**src/rtl/aq_gemac_tx_arbiter.sv**
```systemverilog
`timescale 1ns/1ps
// aq_gemac_tx_arbiter: shares one gigabit TX MAC between queues Q0/Q1 and a pause-frame requester.
// Define AQ_GEMAC_TX_ARB_STRICT_PRIO_EN for fixed Q0-over-Q1 priority; default is round-robin.
module aq_gemac_tx_arbiter #(
    parameter int CNT_W = 16
) (
    input  logic             i_clk,
    input  logic             i_rst_n,
    input  logic             i_q0_req,
    input  logic             i_q1_req,
    input  logic [7:0]       i_q0_data,
    input  logic [7:0]       i_q1_data,
    input  logic             i_q0_eop,
    input  logic             i_q1_eop,
    output logic             o_q0_rd,
    output logic             o_q1_rd,
    output logic             o_q0_finish,
    output logic             o_q1_finish,
    output logic             o_q0_retry,
    output logic             o_q1_retry,
    output logic             o_q0_drop,
    output logic             o_q1_drop,
    input  logic             i_pause_req,
    output logic             o_tx_req,
    output logic             o_pause_send_enable,
    input  logic             i_buff_rd,
    output logic             o_buff_eop,
    output logic [7:0]       o_buff_data,
    input  logic             i_buff_finish,
    input  logic             i_buff_retry,
    input  logic             i_mac_tx_en,
    input  logic [3:0]       i_max_retry,
    output logic [CNT_W-1:0] o_q0_sent,
    output logic [CNT_W-1:0] o_q1_sent,
    output logic [CNT_W-1:0] o_retry_total,
    output logic [1:0]       o_state
);

    typedef enum logic [1:0] {
        A_IDLE  = 2'd0,
        A_FRAME = 2'd1,
        A_PAUSE = 2'd2,
        A_DONE  = 2'd3
    } arb_state_t;

    localparam logic [CNT_W-1:0] CNT_ONE = {{(CNT_W-1){1'b0}}, 1'b1};

    arb_state_t       r_state, w_next;
    logic             r_grant, w_grant_nxt;
    logic             r_pause_frm, w_pfrm_nxt;
    logic             r_armed, w_armed_nxt;
    logic [4:0]       r_rcnt, w_rcnt_nxt;
    logic             r_drop, w_drop_nxt;
    logic             r_pause_pend;
    logic             r_fin_d, r_rty_d;
    logic             r_tx_req, r_pause_en;
    logic [CNT_W-1:0] r_q0_sent, r_q1_sent, r_retry_total;
    logic             w_fin_rise, w_rty_rise;
    logic [4:0]       w_rcnt_inc;
    logic             w_limit;
    logic             w_pick;
    logic             w_retry_pulse, w_drop_pulse, w_finish_pulse;

    assign w_fin_rise = i_buff_finish & ~r_fin_d;
    assign w_rty_rise = i_buff_retry & ~r_rty_d;
    assign w_rcnt_inc = r_rcnt + 5'd1;
    assign w_limit    = (w_rcnt_inc == ({1'b0, i_max_retry} + 5'd2));

`ifdef AQ_GEMAC_TX_ARB_STRICT_PRIO_EN
    assign w_pick = ~i_q0_req;
`else
    // r_last is the queue served most recently; on a tie the other one wins.
    logic r_last;
    assign w_pick = (i_q0_req & i_q1_req) ? ~r_last : ~i_q0_req;

    always_ff @(posedge i_clk or negedge i_rst_n) begin
        if (!i_rst_n)
            r_last <= 1'b1;
        else if (r_state == A_DONE && !r_pause_frm)
            r_last <= r_grant;
    end
`endif

    always_comb begin
        w_next         = r_state;
        w_grant_nxt    = r_grant;
        w_pfrm_nxt     = r_pause_frm;
        w_armed_nxt    = r_armed;
        w_rcnt_nxt     = r_rcnt;
        w_drop_nxt     = r_drop;
        w_retry_pulse  = 1'b0;
        w_drop_pulse   = 1'b0;
        w_finish_pulse = 1'b0;
        case (r_state)
            A_IDLE: begin
                if (r_pause_pend) begin
                    w_next     = A_PAUSE;
                    w_pfrm_nxt = 1'b1;
                end else if (i_q0_req || i_q1_req) begin
                    w_next      = A_FRAME;
                    w_pfrm_nxt  = 1'b0;
                    w_grant_nxt = w_pick;
                end
            end
            A_FRAME, A_PAUSE: begin
                // A collision edge wins over a same-cycle finish edge. At the retry limit
                // armed stays set so the MAC's closing BUFF_FINISH still ends the transfer.
                if (w_rty_rise) begin
                    w_rcnt_nxt  = w_rcnt_inc;
                    w_armed_nxt = w_limit | r_drop;
                    if (r_state == A_FRAME && !r_drop) begin
                        if (w_limit) begin
                            w_drop_pulse = 1'b1;
                            w_drop_nxt   = 1'b1;
                        end else begin
                            w_retry_pulse = 1'b1;
                        end
                    end
                end else begin
                    w_armed_nxt = r_armed | i_mac_tx_en;
                    if (w_fin_rise && r_armed)
                        w_next = A_DONE;
                end
            end
            A_DONE: begin
                w_finish_pulse = ~r_pause_frm & ~r_drop;
                w_armed_nxt    = 1'b0;
                w_rcnt_nxt     = 5'd0;
                w_drop_nxt     = 1'b0;
                w_next         = A_IDLE;
            end
            default: w_next = A_IDLE;
        endcase
    end

    always_ff @(posedge i_clk or negedge i_rst_n) begin
        if (!i_rst_n) begin
            r_state       <= A_IDLE;
            r_grant       <= 1'b0;
            r_pause_frm   <= 1'b0;
            r_armed       <= 1'b0;
            r_rcnt        <= 5'd0;
            r_drop        <= 1'b0;
            r_pause_pend  <= 1'b0;
            r_fin_d       <= 1'b0;
            r_rty_d       <= 1'b0;
            r_tx_req      <= 1'b0;
            r_pause_en    <= 1'b0;
            r_q0_sent     <= '0;
            r_q1_sent     <= '0;
            r_retry_total <= '0;
        end else begin
            r_state      <= w_next;
            r_grant      <= w_grant_nxt;
            r_pause_frm  <= w_pfrm_nxt;
            r_armed      <= w_armed_nxt;
            r_rcnt       <= w_rcnt_nxt;
            r_drop       <= w_drop_nxt;
            r_pause_pend <= i_pause_req | (r_pause_pend & (r_state != A_IDLE));
            r_fin_d      <= i_buff_finish;
            r_rty_d      <= i_buff_retry;
            r_tx_req     <= (w_next == A_FRAME);
            r_pause_en   <= (w_next == A_PAUSE);
            if (w_finish_pulse && !r_grant)
                r_q0_sent <= r_q0_sent + CNT_ONE;
            if (w_finish_pulse && r_grant)
                r_q1_sent <= r_q1_sent + CNT_ONE;
            if (w_rty_rise)
                r_retry_total <= r_retry_total + CNT_ONE;
        end
    end

    // Qn_RD is a pop strobe: the head byte is consumed on every cycle where the MAC reads.
    assign o_q0_rd             = (r_state == A_FRAME) & i_buff_rd & ~r_grant;
    assign o_q1_rd             = (r_state == A_FRAME) & i_buff_rd & r_grant;
    assign o_buff_data         = (r_state != A_FRAME) ? 8'd0 : (r_grant ? i_q1_data : i_q0_data);
    assign o_buff_eop          = (r_state == A_FRAME) & (r_grant ? i_q1_eop : i_q0_eop);
    assign o_q0_finish         = w_finish_pulse & ~r_grant;
    assign o_q1_finish         = w_finish_pulse & r_grant;
    assign o_q0_retry          = w_retry_pulse & ~r_grant;
    assign o_q1_retry          = w_retry_pulse & r_grant;
    assign o_q0_drop           = w_drop_pulse & ~r_grant;
    assign o_q1_drop           = w_drop_pulse & r_grant;
    assign o_tx_req            = r_tx_req;
    assign o_pause_send_enable = r_pause_en;
    assign o_q0_sent           = r_q0_sent;
    assign o_q1_sent           = r_q1_sent;
    assign o_retry_total       = r_retry_total;
    assign o_state             = r_state;

endmodule

```
**config.mk**
```make
export PLATFORM = asap7
export DESIGN_NAME = aq_gemac_tx_arbiter
export DESIGN_NICKNAME = d
export VERILOG_FILES = /design/src/rtl/aq_gemac_tx_arbiter.sv
export SDC_FILE = /design/constraint.sdc
export NUM_CORES = 1
export LEC_CHECK = 0
export ABC_AREA = 0
export ABC_CLOCK_PERIOD_IN_PS = 400
export BUFFER_PORTS_ARGS = -buffer_cell BUFx2_ASAP7_75t_R
export CAP_MARGIN = 0
export CORE_MARGIN = 1
export CORE_UTILIZATION = 50
export CORNER = TC
export CTS_CLUSTER_DIAMETER = 40
export DETAILED_ROUTE_END_ITERATION = 7
export PLACE_DENSITY = 0.76
export SLEW_MARGIN = 20
export SYNTH_ARGS = -nofsm -noshare
export SYNTH_HDL_FRONTEND = slang
export SYNTH_SLANG_ARGS = --single-unit
export TNS_END_PERCENT = 1
```
**constraint.sdc**
```tcl
# times in ps, capacitances in fF
create_clock -name i_clk -period 400 [get_ports i_clk]
set_input_delay 20 -clock i_clk [delete_from_list [all_inputs] [get_ports i_clk]]
set_output_delay 20 -clock i_clk [all_outputs]
set_load 2 [all_outputs]
```
* Yosys cells after proc, flatten, opt, wreduce, memory -nomap -nowiden *
Cells that the tools add are included.

cells by class
  add/subtract/negate cells = 5
  equality and inequality tests = 10
  mux-type cells = 28
  bitwise operators = 26
  reductions and logical operators = 18

operator list
  operator                                             count
  adder 16 x 1 -> 16 bit, second input constant        3
  2-to-1 mux 1 bit                                     17
  2-to-1 mux 8 bit                                     2
  AND 1 bit                                            15
  case mux 5 bit (2 select lines)                      1
  2-to-1 mux 2 bit                                     4
  inverter 1 bit                                       8
  equality test 2 bit, second input constant           3
  inequality test 2 bit, second input constant         3
  case mux 2 bit (3 select lines)                      1
  nonzero test 2 bit                                   3
  adder 4 x 2 -> 5 bit, second input constant          1
  adder 5 x 1 -> 5 bit, second input constant          1
  equality test 5 bit                                  1
  logical AND 1 bit                                    5
  2-to-1 mux 5 bit                                     1
  equality test 2 x 1 -> 1 bit, second input constant  2
  case mux 1 bit (2 select lines)                      2
  AND reduction 2 bit                                  2
  AND reduction 4 bit                                  1
  zero test 1 bit                                      3
  bitwise OR 1 bit                                     3
  AND reduction 3 bit                                  1
  zero test 2 bit                                      1
  3 further kinds                                      3

storage, ports and cells
  register bits = 65
  input bits = 31
  word-level logic and storage cells = 102

* Depth between registers and ports, before layout *
Gate-level depths: netlist (run 1).

  depth in word-level cells = 7
  depth in mapped cells = 7

* Least setup slack after synthesis (run 1) *
No wires, ideal clock.

  path kind = flip-flop to flip-flop
  start = register r_state[1] (netlist: o_state[1])
  end = register r_q1_sent[15] (netlist: o_q1_sent[15])
  arrival = 325.8 ps
  required time = 373.8 ps
  slack = 48.0 ps
  stages on the path, launching flop included = 7
  buffers on the path = 1
  clock period less this slack = 352.0 ps
  path through = DFFASRHQNx1 > BUFx3 > OR5x1 > OR4x1 > OR5x1 > OR5x1 > XNOR2x1

between the ends
  cells in the longest elaborated chain, start to end = 3

RTL lines
  what                    RTL line  source
  from (decl)             48        arb_state_t r_state, w_next;
  from (signal assigned)  153       r_state <= w_next;
  equality test 2 bit     94        case (r_state)
  2-to-1 mux 1 bit        94
  logical AND 1 bit       166       if (w_finish_pulse && r_grant)
  to (signal assigned)    167       r_q1_sent <= r_q1_sent + CNT_ONE;
  to (decl)               57        logic [CNT_W-1:0] r_q0_sent, r_q1_sent, r_retry_total;

Every way passes these cells.
A chain may end at the register's enable or synchronous reset.

* Worst setup path in the final report (run 1) *
  start = register r_rcnt[2]
  end = output o_q1_drop

between the ends
  cells in the longest elaborated chain, start to end = 7

RTL lines
  what                    RTL line  source
  from (decl)             52        logic [4:0] r_rcnt, w_rcnt_nxt;
  from (signal assigned)  157       r_rcnt <= w_rcnt_nxt;
  adder 5 x 1 -> 5 bit    66        assign w_rcnt_inc = r_rcnt + 5'd1;
  equality test 5 bit     67        assign w_limit = (w_rcnt_inc == ({1'b0, i_max_retry} + 5'd2));
  2-to-1 mux 1 bit        112       if (w_limit) begin
  2-to-1 mux 1 bit        111       if (r_state == A_FRAME && !r_drop) begin
  2-to-1 mux 1 bit        108       if (w_rty_rise) begin
  2-to-1 mux 1 bit        94
  AND 1 bit               183       assign o_q1_drop = w_drop_pulse & r_grant;
  to (decl)               22        output logic o_q1_drop,

Every way passes these cells.

==> summary.md, run 1 <==
| Metric | Value |
|---|---|
| Tot GR Track Use | 0.0844 |
| Combinational Power Share | 0.438 |
| Place WS | 40.7 ps |
| R2r startpoint | r_drop$_DFFE_PN0P_ |
| PD cells | a little over 9000 nW/µm² |
| CP required | between 300 and 400 ps |
| Clk slew on worst S/H paths | 36 ps |
| Max-cap violation count | 0 |
| Via/cell ratio | between 6 and 7 |
| Starting Density | 0.506 |
| Vias in the first global route | around 3500 |
| Critical path class | register to output pin |
| Outcome | finished, final reports clean |
| Clock power share | 0.204 |
| Worst EP arrival | 370 ps |
| Filler instances | between 500 and 600 |
| Total grt overflow | 0 |
| Pin count of the biggest net entering global routing | 27 |
| Seq/Total Area, Yosys | 0.485 |
| CP startpoint | r_rcnt[2]$_DFFE_PN0P_ |
| First-pass GRT wire length | between 1500 and 2000 µm |
| Mapped cell area | ~51 µm² |
| Worst Max-Slew Pin Slew | 95.2 ps |
| Post-layout util | 0.664 |
| Initial drt markers | between 80 and 90 |
| Setup Skew | approximately 6.3 ps |
| Area Overhead vs Synth | 31.1% |
| Synth Instances | approximately 350 |
| Row count | 37 |
| IO Pins | 100 |
| Per-cell routed wire length | between 1.5 and 2 µm |
| Worst reg-to-reg setup slack | ~33 ps |
| H-tree depth | 3 |
| Setup Viol. Count Final | 0 |
| CTS Sinks | between 60 and 70 |
| Placer's final routability congestion estimate | just over 0.5 |
| Worst skew pair latency | around 64 ps |
| Synth cell types | 26 |
| Commonest non-fill, non-tap cells in the layout | 130 x BUFx2, 70 x INVx1, 65 x DFFASRHQNx1, 65 x TIEHIx1, 42 x XNOR2x2 |
| Most common cell after layout, fill and taps aside | BUFx2 |
| Die height | 12.1 µm |
| Share of cells above drive strength 1 | 0.448 |
| N_diodes | 0 |
| Final Routed Wirelength | ~1000 µm |
| DR vias | 3780 |
| Min-Delay Path Class | input port to register |
| Flop pwr share | 0.358 |
| R2r worst-path depth | 6 |
| Final Net Count | slightly below 600 |
| Clock Path Buffers | 2 |
| Slew HR | 0.703 |
| Residual DRC count | 0 |
| Peak VDD IR | 0.00279 V |
| PortBufs | 99 |
| Leak Pwr | between 50 and 60 nW |
| Sw Share | 0.389 |
| Hpwl dp | 778 µm |
| Worst Hold End | r_rty_d$_DFF_PN0_ |
| Total internal power | 371 µW |
| CP Capture Type | output pin |
| Synth warnings | 1 |
| FF-to-FF End | o_q1_sent[14]$_DFFE_PN0P_ |
| TritonCTS buffer count | 9 |
| Hold Path Depth | 4 |
| Setup crit start kind | register |
| Fin crit share | 0.974 |
| ANT nets after route | 0 |
| Switch Pwr | between 200 and 250 µW |
| Max Fanout on Critical Path | 5 |
| Clock root cell | BUFx2 |
| TritonCTS clock tree | done |
| Core Box Area | roughly 100 µm² |
| Hold path startpoint | i_buff_retry |
| Final Hold Viols | 0 |
| First-pass DRT Iterations | 2 |
| Slew Limit Fails | 0 |
| Syn Area/Cell | 0.146 µm² |
| Yosys reg bits | 65 |
| Die ar. | roughly 150 µm² |
| FMAX | 2.57 GHz |
| Clock period minus worst slack | ~390 ps |
| Die Wd | roughly 12 µm |
| Fin worst setup slack | approximately 10 ps |
-- cell usage after synthesis --
library cell / count / area, µm²
BUFx2: 9 / 0.656
OR5x1: 11 / 1.28
OR3x1: 26 / 2.27
OA21x2: 5 / 0.510
OA211x2: 7 / 0.816
AND4x1: 3 / 0.306
AO21x1: 21 / 1.84
OA221x2: 1 / 0.233
OR2x2: 10 / 0.875
DFFASRHQNx1: 65 / 24.6
AO32x1: 1 / 0.117
OAI21x1: 9 / 1.05
AOI21x1: 1 / 0.117
NOR2x1: 10 / 0.875
AND2x2: 30 / 2.62
TIEHIx1: 1 / 0.0437
NAND2x1: 8 / 0.700
AO221x1: 1 / 0.146
BUFx3: 1 / 0.0875
XNOR2x1: 1 / 0.175
NOR3x1: 1 / 0.160
AOI22x1: 1 / 0.146
INVx1: 70 / 3.06
OR4x1: 7 / 0.714
AND3x1: 7 / 0.612
XNOR2x2: 42 / 6.74
-- worst max-delay path by stage --
stage                                      to  slack (ps)  cells after the start
finish                              o_q1_drop          10                      7
global route                        o_q1_drop        -0.6                      7
CTS                                 o_q1_drop           1                      7
detailed placement  o_q0_sent[15]$_DFFE_PN0P_          41                      6
global placement    o_q1_sent[15]$_DFFE_PN0P_          45                      6
floorplan           o_q1_sent[15]$_DFFE_PN0P_          48                      6
-- stage by stage --
| step | power, mW | hold slack [ps] | area (µm²) | setup TNS, ps | instances |
|---|---|---|---|---|---|
| 2_1_floorplan | 0.413 | -6.67 | 53.6 | 0 | 413 |
| 3_3_place_gp | 0.474 | 27.0 | 63.0 | 0 | 585 |
| 3_5_place_dp | 0.478 | 26.9 | 63.0 | 0 | 585 |
| 4_1_cts | 0.609 | 0.898 | 66.3 | 0 | 625 |
| 5_1_grt | 0.631 | 3.23 | 66.6 | -0.566 | 628 |
| 6_report | 0.607 | 6.57 | 66.6 | 0 | 628 |
-- cell families after synthesis --
family	synth area share
AO/OA/AOI/OAI	0.0979
XOR/XNOR	0.136
other	0.000861
flip-flops	0.485
AND/OR/NAND/NOR	0.205
buffers and inverters	0.0749
-- worst max-delay path: stages, from the launching register on --
cell	delay, ps
DFFASRHQNx1	69
OR3x2	46
OR3x1	30
OA211x2	35
AO221x2	42
OR5x1	51
INVx1	11
BUFx2	21
-- registers in the layout, summed over array words and instances, names as in the netlist --
signal and count:
o_pause_send_enable 1, o_q0_sent 16, o_q1_sent 16, o_retry_total 16, o_state 2, o_tx_req 1, r_armed 1, r_drop 1
r_fin_d 1, r_grant 1, r_last 1, r_pause_frm 1, r_pause_pend 1, r_rcnt 5, r_rty_d 1
-- layer usage --
metal  wire length (µm)  global-route usage
M2                  341               0.178
M3                  518               0.176
M4                   91              0.0281
M5                   48              0.0321
M6                    0                   0
M7                    0                   0
-- layout make-up --
type / instances / area [µm²] / area share
Sequential cell: 65 / 24.6 / 0.370
Clock inverter: 5 / 0.437 / 0.00657
Inverter: 70 / 3.06 / 0.0460
Clock buffer: 11 / 1.06 / 0.0160
Multi-Input combinational cell: 203 / 22.3 / 0.335
Timing Repair Buffer: 135 / 10.0 / 0.151
Tie cell: 65 / 2.84 / 0.0427
Tap cell: 74 / 2.16 / 0.0324
-- timing repair --
| action | CTS | global route |
|---|---|---|
| pin swaps | 0 | 1 |
| endpoints found under the setup margin | 1 | 1 |
| hold buffers | 21 | 1 |
| resized for setup | 1 | 1 |
| endpoints found under the hold margin | 31 | 1 |
| setup buffers | 3 | 2 |
-- power groups by stage --
stage | clock (mW) | combinational, mW | sequential, mW
floorplan | 0 | 0.193 | 0.220
global placement | 0 | 0.252 | 0.222
detailed placement | 0 | 0.256 | 0.223
CTS | 0.126 | 0.266 | 0.217
global route | 0.132 | 0.280 | 0.220
finish | 0.124 | 0.266 | 0.217
(Power assumes the default switching activity.)
==> run 2, diff against run 1 <==
CORE_UTILIZATION = 54   (was 50)
PLACE_DENSITY = 0.81   (was 0.76)
==> summary.md, run 2 (synthesized netlist as in run 1, its figures left out) <==
| Metric | Value |
|---|---|
| RSZ-0062 raised after global routing | no |
| Max Fanout on Critical Path | 5 |
| Die height | roughly 12 µm |
| Worst reg-to-reg setup slack | roughly 27 ps |
| Fin crit share | 0.966 |
| Clock Path Buffers | 2 |
| Vias in the first global route | about 3600 |
| Hold Path Depth | 4 |
| Final Hold Viols | 0 |
| Starting Density | 0.556 |
| Via/cell ratio | roughly 6.0 |
| Multi-input gate area | around 22 µm² |
| Min-Delay Path Class | input port to register |
| Max-cap violation count | 0 |
| DR vias | approximately 3700 |
| Hpwl dp | around 760 µm |
| Clock period minus worst slack | ~390 ps |
| Slew Limit Fails | 0 |
| Peak VDD IR | roughly 0.0032 V |
| Outcome | finished, final reports clean |
| IO Pins | 100 |
| R2r startpoint | o_q0_sent[4]$_DFFE_PN0P_ |
| CP Capture Type | output pin |
| Die ar. | 137 µm² |
| Setup Viol. Count Final | 0 |
| Clk slew on worst S/H paths | approximately 35 ps |
| Area Overhead vs Synth | 31.1% |
| Place WS | 36.9 ps |
| Critical path class | register to output pin |
| N_diodes | 0 |
| Row count | 35 |
| First-pass GRT wire length | roughly 1600 µm |
| Die Wd | approximately 12 µm |
| Tot GR Track Use | 0.0881 |
| CP startpoint | r_rcnt[0]$_DFFE_PN0P_ |
| CP required | 380 ps |
| ANT nets after route | 0 |
| Core Box Area | just over 90 µm² |
| Final Net Count | approximately 580 |
| Final Routed Wirelength | between 900 and 1000 µm |
| CTS Sinks | 65 |
| R2r worst-path depth | 6 |
| Share of cells above drive strength 1 | 0.447 |
| Worst Max-Slew Pin Slew | between 100 and 150 ps |
| FMAX | around 2.6 GHz |
| Total grt overflow | 0 |
| Setup Skew | ~7.5 ps |
| TritonCTS clock tree | done |
| TritonCTS buffer count | 9 |
| Leak Pwr | roughly 53 nW |
| PortBufs | between 90 and 100 |
| First-pass DRT Iterations | 3 |
| FF-to-FF End | o_q0_sent[15]$_DFFE_PN0P_ |
| Placer's final routability congestion estimate | roughly 0.55 |
| Residual DRC count | 0 |
| Clock root cell | BUFx2 |
| Filler instances | approximately 480 |
| Slew HR | 0.607 |
| Per-cell routed wire length | 1.57 µm |
| Hold path startpoint | i_buff_finish |
| Pin count of the biggest net entering global routing | 36 |
| Reg area | between 20 and 25 µm² |
| Most common cell after layout, fill and taps aside | BUFx2 |
| Worst skew pair latency | 64 ps |
| Commonest non-fill, non-tap cells in the layout | 129 x BUFx2, 70 x INVx1, 65 x DFFASRHQNx1, 65 x TIEHIx1, 42 x XNOR2x2 |
| Worst Hold End | r_fin_d$_DFF_PN0_ |
| Setup crit start kind | register |
| Fin worst setup slack | 13.7 ps |
| PD cells | about 9200 nW/µm² |
| Worst EP arrival | 366 ps |
| H-tree depth | 3 |
| Design Power | 616 µW |
| Initial drt markers | 100 |
| Setup TNS Final | 0 ps |
[run 2: repair_timing]
action,CTS,global route
hold endpoints to repair,38,0
hold buffers,21,0
setup endpoints to repair,1,1
setup buffers,2,5
pin swaps,0,1
gates resized for setup,0,2
[run 2: how the worst max path moves through the flow]
stage,end,slack (ps),cells past startpoint
after global placement,o_q1_sent[15]$_DFFE_PN0P_,43,6
after CTS,o_q1_drop,2,7
after detailed placement,o_q1_sent[15]$_DFFE_PN0P_,37,6
final,o_q1_drop,14,7
after global routing,o_q1_drop,2,7
after floorplan,o_q1_sent[15]$_DFFE_PN0P_,48,6
[run 2: routing by layer]
| layer | global-route usage | up-vias | routed length [µm] |
|---|---|---|---|
| M3 | 0.180 | 236 | 488 |
| M4 | 0.0244 | 75 | 99 |
| M7 | 0 | - | 0 |
| M1 | - | 1449 | - |
| M5 | 0.0386 | 0 | 63 |
| M6 | 0 | 0 | 0 |
| M2 | 0.190 | 1957 | 326 |
[run 2: stage by stage]
| stage | area, µm² | hold WS (ps) | utilization | std cells |
|---|---|---|---|---|
| final | 66.6 | 6.45 | 0.729 | 623 |
| after global routing | 66.6 | 1.10 | 0.729 | 623 |
| after CTS | 66.1 | 3.78 | 0.724 | 618 |
| after detailed placement | 62.8 | 27.5 | 0.687 | 579 |
| after global placement | 62.8 | 27.9 | 0.687 | 579 |
| after floorplan | 53.6 | -6.67 | - | 413 |
[run 2: cell type report]
| cell class | instances | share of cell area |
|---|---|---|
| Sequential cell | 65 | 0.370 |
| Multi-Input combinational cell | 203 | 0.335 |
| Timing Repair Buffer | 134 | 0.151 |
| Inverter | 70 | 0.0460 |
| Tie cell | 65 | 0.0427 |
| Tap cell | 70 | 0.0307 |
| Clock buffer | 12 | 0.0186 |
| Clock inverter | 4 | 0.00591 |
[run 2: worst max-delay path: stages, from the launching register on]
cell and delay [ps]:
DFFASRHQNx1 70, OR3x2 45, OR3x1 30, OA211x2 35, AO221x2 43, OR5x1 49, INVx1 10, BUFx2 21
[run 2: power breakdown]
part	switching (mW)	leakage [nW]	internal, mW
logic	0.135	40.5	0.132
registers	0.0272	10.3	0.190
clock network	0.0744	1.95	0.0574
total	0.237	52.7	0.379
==> run 3, diff against run 2 <==
BUFFER_PORTS_ARGS = -buffer_cell BUFx4_ASAP7_75t_R   (was -buffer_cell BUFx2_ASAP7_75t_R)
CORE_MARGIN = 1.5   (was 1)
==> summary.md, run 3 (synthesized netlist as in run 1, its figures left out) <==
| Metric | Value |
|---|---|
| CP Capture Type | output pin |
| Per-cell routed wire length | 1.72 µm |
| Filler instances | around 480 |
| CP required | about 380 ps |
| Setup Skew | about 6.8 ps |
| Max Fanout on Critical Path | 5 |
| Vias in the first global route | between 3000 and 4000 |
| Residual DRC count | 0 |
| Row count | 35 |
| Clock power share | 0.194 |
| First-pass GRT wire length | about 1700 µm |
| Via/cell ratio | 6.09 |
| Fin crit share | 0.963 |
| DR vias | 3739 |
| Clock period minus worst slack | between 300 and 400 ps |
| Total internal power | 388 µW |
| First-pass DRT Iterations | 3 |
| Flop pwr share | 0.351 |
| CTS Sinks | 65 |
| Worst skew pair latency | 63 ps |
| Hold slack | around 1.1 ps |
| Core Box Area | approximately 91 µm² |
| Setup crit start kind | register |
| Cell Count Post-Placement | 578 |
| Sw Share | 0.375 |
| Clock root cell | BUFx2 |
| Most common cell after layout, fill and taps aside | BUFx4 |
| Placed Area | between 60 and 70 µm² |
| PortBufs | 99 |
| Starting Density | 0.556 |
| Final instance area | approximately 70 µm² |
| Place WS | 35.2 ps |
| Worst EP arrival | between 300 and 400 ps |
| Design Power | around 620 µW |
| TritonCTS clock tree | done |
| PD cells | slightly above 9000 nW/µm² |
| Die ar. | about 160 µm² |
| R2r startpoint | o_q0_sent[4]$_DFFE_PN0P_ |
| Slew Limit Fails | 0 |
| Initial drt markers | 137 |
| Slew HR | 0.454 |
| Final Routed Wirelength | ~1100 µm |
| Leak Pwr | between 50 and 60 nW |
| Total grt overflow | 0 |
| Placer's final routability congestion estimate | about 0.55 |
| Post-route insts no fill | ~610 |
| Setup TNS Final | 0 ps |
| Post-layout util | 0.751 |
| IO Pins | 100 |
| RSZ-0062 raised after global routing | no |
| Min-Delay Path Class | input port to asynchronous set/reset pin |
| Peak VDD IR | roughly 0.0038 V |
| Die Wd | between 10 and 15 µm |
| Switch Pwr | roughly 230 µW |
| Clock Path Buffers | 2 |
| Hpwl dp | 833 µm |
| ANT nets after route | 0 |
| Worst Max-Slew Pin Slew | around 170 ps |
| Max-cap violation count | 0 |
| Pin count of the biggest net entering global routing | between 60 and 70 |
| Setup Viol. Count Final | 0 |
| Share of cells above drive strength 1 | 0.438 |
| TritonCTS buffer count | 9 |
| Die height | about 13 µm |
| Final Hold Viols | 0 |
| H-tree depth | 3 |
| Commonest non-fill, non-tap cells in the layout | 99 x BUFx4, 70 x INVx1, 65 x DFFASRHQNx1, 65 x TIEHIx1, 42 x XNOR2x2 |
| Area Overhead vs Synth | 35.0% |
| Critical path class | register to output pin |
| N_diodes | 0 |
| Fin worst setup slack | roughly 15 ps |
| CP startpoint | r_rcnt[1]$_DFFE_PN0P_ |
| M4 wire length | ~95 µm |
| Clk slew on worst S/H paths | around 36 ps |
| Tot GR Track Use | 0.0789 |
| M2 wire length | ~360 µm |
| Outcome | finished, final reports clean |
| Combinational Power Share | 0.455 |
| FMAX | 2.60 GHz |
| Routed wl M3 | approximately 540 µm |
| Final Net Count | ~570 |
run 3: cell count changes in the layout (fill, tap and decap cells not counted):
cell	before	now
BUFx4	0	99
BUFx6f	1	0
BUFx3	13	12
BUFx8	1	0
BUFx2	129	25
INVx6	1	0
run 3: cell type report:
| class | instances | area [µm²] | share of cell area |
|---|---|---|---|
| Clock buffer | 12 | 1.14 | 0.0166 |
| Clock inverter | 3 | 0.277 | 0.00404 |
| Inverter | 70 | 3.06 | 0.0446 |
| Multi-Input combinational cell | 203 | 22.3 | 0.326 |
| Sequential cell | 65 | 24.6 | 0.359 |
| Tap cell | 70 | 2.04 | 0.0298 |
| Tie cell | 65 | 2.84 | 0.0415 |
| Timing Repair Buffer | 126 | 12.2 | 0.179 |
run 3: power groups by stage:
stage                     clock network, mW  logic [mW]  registers [mW]
after floorplan                           0       0.193           0.220
after global placement                    0       0.269           0.225
after detailed placement                  0       0.273           0.226
after CTS                             0.121       0.283           0.218
after global routing                  0.128       0.295           0.220
final                                 0.121       0.283           0.218
run 3: final timing paths:
kind | slack (ps) | cells past startpoint | endpoint
hold reg to reg | 65 | 1 | r_drop$_DFFE_PN0P_
min in group i_clk | 8 | 4 | r_armed$_DFFE_PN0P_
max in group asynchronous | 296 | 4 | o_retry_total[8]$_DFFE_PN0P_
hold / removal | 1 | 3 | o_q0_sent[5]$_DFFE_PN0P_
setup reg to reg | 30 | 6 | o_q0_sent[15]$_DFFE_PN0P_
setup / recovery | 15 | 7 | o_q1_drop
run 3: repair_timing:
| action | in CTS | in global routing |
|---|---|---|
| endpoints found under the hold margin | 69 | 2 |
| gates resized for setup | 0 | 2 |
| setup buffers | 2 | 4 |
| pin swaps | 0 | 1 |
| setup endpoints to repair | 1 | 1 |
| hold buffers | 13 | 2 |
| cloned | 0 | 0 |
run 3: layer usage:
metal  track usage  up-vias  share of wire
M7               0        -              0
M6               0        0              0
M1               -     1432              -
M3           0.163      242           0.51
M2           0.165     1983           0.34
M5          0.0340        0          0.051
M4          0.0246       82          0.090
run 3: worst max-delay path, stage by stage (launching register included):
cell and delay, ps:
DFFASRHQNx1 68, OR3x2 45, XNOR2x2 30, OA221x2 35
AO221x2 41, OR5x1 48, INVx1 10, BUFx4 25
